File: src/rtl/pulse_burst_gen.sv
// Programmable pulse-train transmitter: on an accepted start it emits burst_len pulses,
// each high_len cycles high and separated by gap_len low cycles, then pulses done.
// Every output is registered from the next-state logic, so out_sig follows start by one cycle.
module pulse_burst_gen #(
  parameter int unsigned CNT_W = 3,
  parameter int unsigned LEN_W = 4
) (
  input  logic             clk,
  input  logic             rst,
  input  logic             start,
  input  logic             abort,
  input  logic [CNT_W-1:0] burst_len,
  input  logic [LEN_W-1:0] high_len,
  input  logic [LEN_W-1:0] gap_len,
  output logic             out_sig,
  output logic             busy,
  output logic             done,
  output logic             aborted,
  output logic [CNT_W-1:0] pulse_cnt
);

  typedef enum logic [1:0] {StIdle, StHigh, StLow, StDone} state_e;

  state_e             state_q, state_d;
  logic [CNT_W-1:0]   burst_q, burst_d;
  logic [LEN_W-1:0]   high_q, high_d;
  logic [LEN_W-1:0]   gap_q, gap_d;
  // Cycles remaining in the current HIGH/LOW phase after this one.
  logic [LEN_W-1:0]   phase_q, phase_d;
  logic [CNT_W-1:0]   pulse_cnt_q, pulse_cnt_d;
  logic               aborted_d;
  logic               out_sig_q, busy_q, done_q, aborted_q;

  // Zero-length phases are stretched to one cycle so each pulse is a distinct rising edge.
  logic [LEN_W-1:0]   high_clamp, gap_clamp;
  assign high_clamp = (high_len == '0) ? LEN_W'(1) : high_len;
  assign gap_clamp  = (gap_len == '0) ? LEN_W'(1) : gap_len;

  // Next-state, latched-parameter and counter logic.
  always_comb begin
    state_d     = state_q;
    burst_d     = burst_q;
    high_d      = high_q;
    gap_d       = gap_q;
    phase_d     = phase_q;
    pulse_cnt_d = pulse_cnt_q;
    aborted_d   = 1'b0;
    unique case (state_q)
      StIdle: begin
        // abort beats start in the same cycle: nothing is latched.
        if (start && !abort) begin
          burst_d     = burst_len;
          high_d      = high_clamp;
          gap_d       = gap_clamp;
          pulse_cnt_d = '0;
          if (burst_len != '0) begin
            state_d     = StHigh;
            pulse_cnt_d = CNT_W'(1);
            phase_d     = high_clamp - LEN_W'(1);
          end else begin
            state_d = StDone;
          end
        end
      end
      StHigh: begin
        if (abort) begin
          state_d   = StIdle;
          aborted_d = 1'b1;
        end else if (phase_q == '0) begin
          if (pulse_cnt_q == burst_q) begin
            state_d = StDone;
          end else begin
            state_d = StLow;
            phase_d = gap_q - LEN_W'(1);
          end
        end else begin
          phase_d = phase_q - LEN_W'(1);
        end
      end
      StLow: begin
        if (abort) begin
          state_d   = StIdle;
          aborted_d = 1'b1;
        end else if (phase_q == '0) begin
          state_d     = StHigh;
          pulse_cnt_d = pulse_cnt_q + CNT_W'(1);
          phase_d     = high_q - LEN_W'(1);
        end else begin
          phase_d = phase_q - LEN_W'(1);
        end
      end
      StDone: begin
        // abort is ignored here; completion always reports.
        state_d = StIdle;
      end
      default: state_d = StIdle;
    endcase
  end

  // State, counters and registered outputs; outputs are decoded from the next state.
  always_ff @(posedge clk) begin
    if (rst) begin
      state_q     <= StIdle;
      burst_q     <= '0;
      high_q      <= '0;
      gap_q       <= '0;
      phase_q     <= '0;
      pulse_cnt_q <= '0;
      out_sig_q   <= 1'b0;
      busy_q      <= 1'b0;
      done_q      <= 1'b0;
      aborted_q   <= 1'b0;
    end else begin
      state_q     <= state_d;
      burst_q     <= burst_d;
      high_q      <= high_d;
      gap_q       <= gap_d;
      phase_q     <= phase_d;
      pulse_cnt_q <= pulse_cnt_d;
      out_sig_q   <= (state_d == StHigh);
      busy_q      <= (state_d != StIdle);
      done_q      <= (state_d == StDone);
      aborted_q   <= aborted_d;
    end
  end

  assign out_sig   = out_sig_q;
  assign busy      = busy_q;
  assign done      = done_q;
  assign aborted   = aborted_q;
  assign pulse_cnt = pulse_cnt_q;

endmodule

File: config.mk
export PLATFORM = asap7
export DESIGN_NAME = pulse_burst_gen
export DESIGN_NICKNAME = d
export VERILOG_FILES = /design/src/rtl/pulse_burst_gen.sv
export SDC_FILE = /design/constraint.sdc
export NUM_CORES = 1
export LEC_CHECK = 0
export BUFFER_PORTS_ARGS = -buffer_cell BUFx2_ASAP7_75t_R
export CAP_MARGIN = 40
export CORE_UTILIZATION = 27
export CORNER = BC
export CTS_BUF_LIST = BUFx8_ASAP7_75t_R
export DETAILED_ROUTE_END_ITERATION = 10
export PLACE_DENSITY = 0.48
export SLEW_MARGIN = 20
export SYNTH_ARGS = -nofsm -noshare
export SYNTH_HDL_FRONTEND = slang
export SYNTH_SLANG_ARGS = --single-unit
File: constraint.sdc
# times in ps, capacitances in fF
create_clock -name clk -period 340 [get_ports clk]
set_input_delay 17 -clock clk [delete_from_list [all_inputs] [get_ports clk]]
set_output_delay 17 -clock clk [all_outputs]
set_load 1 [all_outputs]
---- Yosys cells after proc, flatten, opt, wreduce, memory -nomap -nowiden ----
Index checks and enable logic that the tools add are counted.
storage, ports and cells
  bits in registers ....................... 24
  output and inout port bits .............. 7
  word-level logic and storage cells ...... 67
cells by class
  add/sub/neg operators ................... 5
  equality and inequality tests ........... 12
  muxes and demuxes ....................... 24
  bitwise operators ....................... 1
  reduce and logical (&&, ||, !) cells .... 15
operators by type and width
  cell                 count
  $mux 4               9
  $sub 4x1->4 const B  4
  $logic_not 4->1      3
  $mux 2               6
  $pmux 4 s3           1
  $ne 2x2->1 const B   5
  $mux 3               3
  $pmux 2 s4           1
  $eq 2x2->1 const B   3
  $pmux 3 s2           1
  $reduce_and 6->1     1
  $reduce_bool 3->1    2
  $eq 2x1->1 const B   2
  $reduce_and 4->1     1
  $reduce_bool 2->1    2
  $reduce_or 2->1      2
  $add 3x1->3 const B  1
  $eq 3x3->1           1
  $mux 1               3
  $ne 3x3->1 const B   1
  $logic_not 2->1      1
  $reduce_and 2->1     1
  $logic_and 1x1->1    1
  $logic_not 1->1      1
  $not 1->1            1

---- Longest topological paths before layout ----
Gate-level depths: netlist (run 1).
  depth after elaboration ................. 6
  mapped depth ............................ 8

---- Worst setup path before layout (run 1) ----
OpenSTA, ideal clock, no wires.
  path type ............................... register to register
  start ................................... register phase_q[1]
  end ..................................... register pulse_cnt_q[2], in the netlist pulse_cnt[2]
  library setup time ...................... 15.2 ps
  arrival ................................. 168.0 ps
  slack ................................... 156.8 ps
  cell stages (with the launch flop) ...... 8
  buffers on the path ..................... 2
  clock period less this slack ............ 183.2 ps
  path through ............................ DFFHQNx1 BUFx6f AND4x1 BUFx6f AOI21x1 OR5x1 XNOR2x1 AND3x2
between the ends
  longest elaborated chain between the ends .. 3
RTL lines
  what                               line  source
  start, declared                    29    logic [LEN_W-1:0] phase_q, phase_d;
  start signal, assigned             118   phase_q <= phase_d;
  $logic_not 4->1                    84    end else if (phase_q == '0) begin
  $ne 2x2->1 (no source line)        n/a
  $reduce_and 4->1 (no source line)  n/a
  end signal, assigned               119   pulse_cnt_q <= pulse_cnt_d;
  end, declared                      30    logic [CNT_W-1:0] pulse_cnt_q, pulse_cnt_d;
Every way passes these cells.
A chain may end at the register's enable or synchronous reset.

---- Worst setup path after layout (run 1) ----
  start ................................... register state_q[1]
  end ..................................... register gap_q[0]
between the ends
  longest elaborated chain between the ends .. 2
RTL lines
  what                               line  source
  start, declared                    24    state_e state_q, state_d;
  start signal, assigned             103   state_q <= StIdle;
  start signal, assigned             114   state_q <= state_d;
  $logic_not 2->1                    48    unique case (state_q)
  $reduce_and 2->1 (no source line)  n/a
  end signal, assigned               117   gap_q <= gap_d;
  end, declared                      27    logic [LEN_W-1:0] gap_q, gap_d;
Every way passes these cells.

==> results of run 1 <==
## cell usage in the layout, fill, tap and decap left out, types with 2 or more instances in the layout
cell,Yosys,routed
NAND2x1,17,17
NOR2x1,6,6
AO21x1,6,6
AO32x1,2,2
AND3x1,11,11
BUFx2,3,23
AOI21x1,3,3
XNOR2x2,5,5
OR2x2,3,3
OR3x2,2,2
DFFHQNx1,24,24
OR4x1,3,3
AO221x1,2,2
BUFx8,0,3
AND2x2,6,6
OR3x1,10,10
INVx1,19,19
OAI21x1,4,4
XOR2x2,4,4
OA211x2,19,19
## registers in the layout, indices dropped and copies added (netlist names)
signal     count
gap_q          4
high_q         4
phase_q        4
burst_q        3
pulse_cnt      3
state_q        2
aborted        1
busy           1
done           1
out_sig        1
## per-stage QoR
step / worst slack, ps / std cells
final: 132.2 / 248
after global routing: 127.8 / 248
after CTS: 135.1 / 248
after detailed placement: 129.2 / 243
after global placement: 132.9 / 243
after floorplan: 156.8 / 167
## layout make-up
type	instances	area (sq um)
Clock buffer	3	0.5249
Multi-Input combinational cell	113	12.20
Tap cell	64	1.866
Timing Repair Buffer	23	1.677
Fill cell	399	51.79
Inverter	21	0.9914
Sequential cell	24	6.998
## power breakdown
part	total [mW]	switching [mW]	leakage [nW]	internal [mW]
registers	0.124	0.00888	3.91	0.115
clock network	0.0739	0.0337	0.457	0.0403
logic	0.0597	0.0268	10.4	0.0328
total	0.257	0.0694	14.8	0.188
## layer usage
layer,routed length [um],vias to the layer above
M6,0,0
M1,-,611
M2,167,799
M4,21,15
M5,15,0
M7,0,-
M3,186,59
## worst max-delay path: stages (launching register included)
cell and delay (ps):
DFFHQNx1 73, NAND2x1 17, OR3x2 51, OR3x1 29
OA211x2 25
## cells by family after synthesis
logic type,Yosys count,share of synthesized area
compound gates,39,0.2205
buf+inv,30,0.09547
flops,24,0.3297
xor+xnor,10,0.07624
simple gates,64,0.2782
## worst max-delay path by stage
stage | cells after the start | slack, ps | to | startpoint
floorplan | 7 | 157 | pulse_cnt[2] | phase_q[1]
global placement | 4 | 133 | gap_q[0] | state_q[1]
detailed placement | 4 | 129 | gap_q[0] | state_q[1]
CTS | 4 | 135 | gap_q[0] | state_q[1]
global route | 4 | 128 | gap_q[0] | state_q[1]
finish | 4 | 132 | gap_q[0] | state_q[1]
==> metrics.cfg, run 1 <==
[clock_network]
cts.clk_slew.worst_paths_ps=14
root_buffer=BUFx8
htreeDepth=1
clockBufferDepth=2
clk_latency_ps=35
cts_tree=built
numCtsBuffers=3
cts_resized=0
cts_setup_buffers=0
holdBufCountCts=2
clock-sinks=24

[global_routing]
grt_use_total=0.04074
grtUsagem2=0.08987
grt_pass1_vias=1413
overflow=0
gr-max-usage-layer=M2
grtUsagem3=0.08025
grt_pass1_wl_um=633
grt_max_degree=23
grtUsagem4=0.01471

[critical_path]
reg2reg_slack_ps=132
critPathKind=reg -> reg
r2r.worst_path.cells=4
critPathCaptureType=register
worstPathRequired_ps=373
cp_max_fo=22
r2r-start=state_q[1]
startpoint_type=register
r2r-end=gap_q[0]
critPathArrivalTime_ps=241

[timing]
drv_slew=0
layout_min_cycle_time_ps=207.8
fin_tns_setup_ps=0
maxSlewHeadroom=0.7204
tightest_slew_ps=89.46
finalCritPeriodShare=0.6113
fmax_mhz=4812
hold_viol=0
whs_ps=2.502
rsz0062_at_grt=false
fin_skew_ps=2.281
setup_violations=0

[placed_design]
place_congestion=0.5175
place_area_sq_um=23.59
io_buffer_count=21
dp_hpwl_um=291.8

[logic_synthesis]
synth-seq-cells=24
synth.area.top_cells=DFFHQNx1, OA211x2, NAND2x1, AND3x1, OR3x1
synth_commonest_cells=DFFHQNx1, INVx1, OA211x2, NAND2x1, AND3x1
async_reset_ff_frac=0
syn_nets=182
avgSynthCellArea_sq_um=0.1271
synth_cell_types=33
yosysTopAreaCellShare=0.3297
synthesis.area_sq_um=21.23
synth_cells=167
synthFlopType=DFFHQNx1
synth_top_area_cell=DFFHQNx1
yosysMostFrequentCell=DFFHQNx1
yosysSeqAreaShare=0.3297
yosysWarnings=1

[routing]
vias=1484
drt-vias-per-instance=5.984
routed_wl_um=390
wl_per_cell_um=1.573
detail-route-antenna-nets=0
drtIter0Drc=10
first_pass_iters=2
drc_errors=0

[finish]
final_area_sq_um=24.26
antenna_cells=0
finish.utilization=0.3190
drive_gt1_frac=0.3859
final_nets=201
syn_to_final_growth_pct=14.29

[floorplanning]
pin_count=22
die_height_um=10.87
die_area_sq_um=118.1
core_sq_um=76.05
start_util=0.2791
rows=32
chipWidth_um=10.87

[min_path]
min_path_cells=3
min_to=busy
min_from=rst
hp-class=in -> reg

[power_and_ir_drop]
leakage_nw=14.78
power_uw=257.3
p_per_area_nw_per_um2=10610
ir_worst_vdd_mv=2.752

[status]
status=complete, no violations

[job]
cap_violations=0

Power figures use the tool's default switching activity.
==> inputs of run 2 (changes only) <==
--- a/config.mk
+++ b/config.mk
@@ -5,13 +5,14 @@
 export SDC_FILE = /design/constraint.sdc
 export NUM_CORES = 1
 export LEC_CHECK = 0
+export ABC_AREA = 1
 export BUFFER_PORTS_ARGS = -buffer_cell BUFx2_ASAP7_75t_R
 export CAP_MARGIN = 40
 export CORE_UTILIZATION = 27
 export CORNER = BC
 export CTS_BUF_LIST = BUFx8_ASAP7_75t_R
 export DETAILED_ROUTE_END_ITERATION = 10
-export PLACE_DENSITY = 0.48
+export PLACE_DENSITY = 0.49
 export SLEW_MARGIN = 20
 export SYNTH_ARGS = -nofsm -noshare
 export SYNTH_HDL_FRONTEND = slang
==> constraint.sdc (replaced) <==
# times in ps, capacitances in fF
create_clock -name clk -period 170 [get_ports clk]
set_input_delay 8.5 -clock clk [delete_from_list [all_inputs] [get_ports clk]]
set_output_delay 8.5 -clock clk [all_outputs]
set_load 1 [all_outputs]
==> run 2 against run 1 <==
Final area up 31%. Clock power rose by 100%. Cell count is 32% higher. Flip-flop and latch count unchanged. Count of clock-buffer cells in the layout is the same. Total power rose by 140%. Worst hold slack worse by 1.4 ps. Sequential power rose by 99%. Critical path depth rose by 3.
==> metrics.cfg, run 2 <==
[status]
status=complete, no violations

[timing]
layout_min_cycle_time_ps=166.3
fin_skew_ps=2.452
maxSlewHeadroom=0.8649
hold_viol=0
fmax_mhz=6014
rsz0062_at_grt=true
setup_violations=0
finalCritPeriodShare=0.9782
tightest_slew_ps=43.22
drv_slew=0
fin_tns_setup_ps=0

[logic_synthesis]
synth_cells=205
yosysMostFrequentCell=INVx1
async_reset_ff_frac=0
syn_nets=220
yosysTopAreaCellShare=0.2781
synthFlopType=DFFHQNx1
synth_top_area_cell=DFFHQNx1
yosysSeqAreaShare=0.2781
synth_cell_types=25
synthesis.area_sq_um=25.17
avgSynthCellArea_sq_um=0.1228
synth-seq-cells=24
synth.area.top_cells=DFFHQNx1, NAND2x1, AOI21x1, OAI21x1, NOR2x1
synth_commonest_cells=INVx1, DFFHQNx1, NAND2x1, NOR2x1, AOI21x1
yosysWarnings=1

[critical_path]
startpoint_type=register
worstPathRequired_ps=195
critPathArrivalTime_ps=191
critPathCaptureType=register
cp_max_fo=6
critPathKind=reg -> reg

[routing]
drt-vias-per-instance=5.174
routed_wl_um=450
wl_per_cell_um=1.376
vias=1692
detail-route-antenna-nets=0
maxUsedRoutingLayer=M5
drc_errors=0
wl_m2_um=208
route.m3.wl_um=213
drtIter0Drc=21
first_pass_iters=3
wl_m4_um=16

[finish]
final_area_sq_um=31.73
finalNonFillerCells=327
regArea_sq_um=7.028
antenna_cells=0
finish.utilization=0.3493
drive_gt1_frac=0.4163
mostFrequentLayoutCells=INVx1, BUFx2, BUFx3
multi_input_area_sq_um=16.27
syn_to_final_growth_pct=26.07
top_regs=gap_q: 4 flops, high_q: 4 flops, phase_q: 4 flops
final_nets=274
fill_cells=454

[clock_network]
cts_tree=built
clockBufferDepth=2
clk_latency_ps=36
root_buffer=BUFx8
cts_setup_buffers=0
htreeDepth=1
numCtsBuffers=3
clock-sinks=24
cts.clk_slew.worst_paths_ps=15

[power_and_ir_drop]
power_uw=630.2
swShare=0.3290
ir_worst_vdd_mv=4.711
internal-power_uw=422.8
seqPwrFrac=0.392
p_comb_frac=0.373
p_switching_uw=207.3
clockPowerShare=0.236
leakage_nw=20.15
p_per_area_nw_per_um2=19860

[placed_design]
place_area_sq_um=30.60
io_buffer_count=21
place_congestion=0.5289
dp_hpwl_um=382.3
dp.cells=316

[global_routing]
grt_use_total=0.04404
grt_max_degree=15
grt_pass1_wl_um=783
overflow=0
grt_pass1_vias=1690

[floorplanning]
die_area_sq_um=135.8
chipWidth_um=11.65
core_sq_um=90.83
start_util=0.2770
die_height_um=11.65
pin_count=22
rows=35

[min_path]
hp-class=in -> reg

[job]
cap_violations=0

==> run 2: logic make-up (layout without fill, tap and decap cells) <==
logic type / after synthesis / in the layout / share of synthesized area
AO/OA/AOI/OAI: 54 / 54 / 0.2393
XOR/XNOR: 14 / 14 / 0.08922
AND/OR/NAND/NOR: 75 / 75 / 0.3181
flip-flops: 24 / 24 / 0.2781
buffers and inverters: 38 / 90 / 0.07532
==> run 2: path summary, 6_finish.rpt <==
check	slack [ps]	cells past startpoint	from	endpoint
min	1	3	gap_len[2]	gap_q[2]
max	4	7	state_q[1]	phase_q[0]
min reg2reg	40	1	gap_q[3]	gap_q[3]
max reg2reg	4	7	state_q[1]	phase_q[0]
==> run 2: through the flow <==
| step | hold WS, ps | setup slack, ps |
|---|---|---|
| 2_1_floorplan | 13.33 | -1.286 |
| 3_3_place_gp | 26.97 | 0.4072 |
| 3_5_place_dp | 26.98 | -2.208 |
| 4_1_cts | 0.8541 | 3.144 |
| 5_1_grt | 0.7240 | -2.452 |
| 6_report | 1.056 | 3.713 |
==> run 2: per-layer routing <==
layer  up-vias  track usage
M3          34      0.08608
M2         891       0.1052
M4          12     0.009755
M1         755            -
M6           0            0
M5           0      0.01255
M7           -            0
==> run 2: power groups by stage <==
| stage | logic [mW] | registers [mW] | clock network [mW] |
|---|---|---|---|
| final | 0.235 | 0.247 | 0.149 |
| after global routing | 0.247 | 0.247 | 0.157 |
| after CTS | 0.237 | 0.247 | 0.150 |
| after detailed placement | 0.232 | 0.254 | 0 |
| after global placement | 0.233 | 0.254 | 0 |
| after floorplan | 0.179 | 0.255 | 0 |
==> run 2: timing repair <==
item,4_1_cts,5_1_grt
resized for setup,0,1
endpoints found under the hold margin,8,0
hold buffers,8,0
setup endpoints to repair,0,5
==> run 2: critical path, stage by stage (launching register included) <==
cell and delay [ps]:
DFFHQNx1 48, XNOR2x2 39, NOR2x1 18, BUFx3 17, OAI21x1 7, NAND2x1 10, NAND2x1 8, AOI21x1 9
==> run 2: cell type report <==
type | count | area share
inverters | 33 | 0.04733
flip-flops and latches | 24 | 0.2215
clock buffers | 3 | 0.01654
well taps | 70 | 0.06434
multi-input cells | 143 | 0.5129
repair buffers | 54 | 0.1374
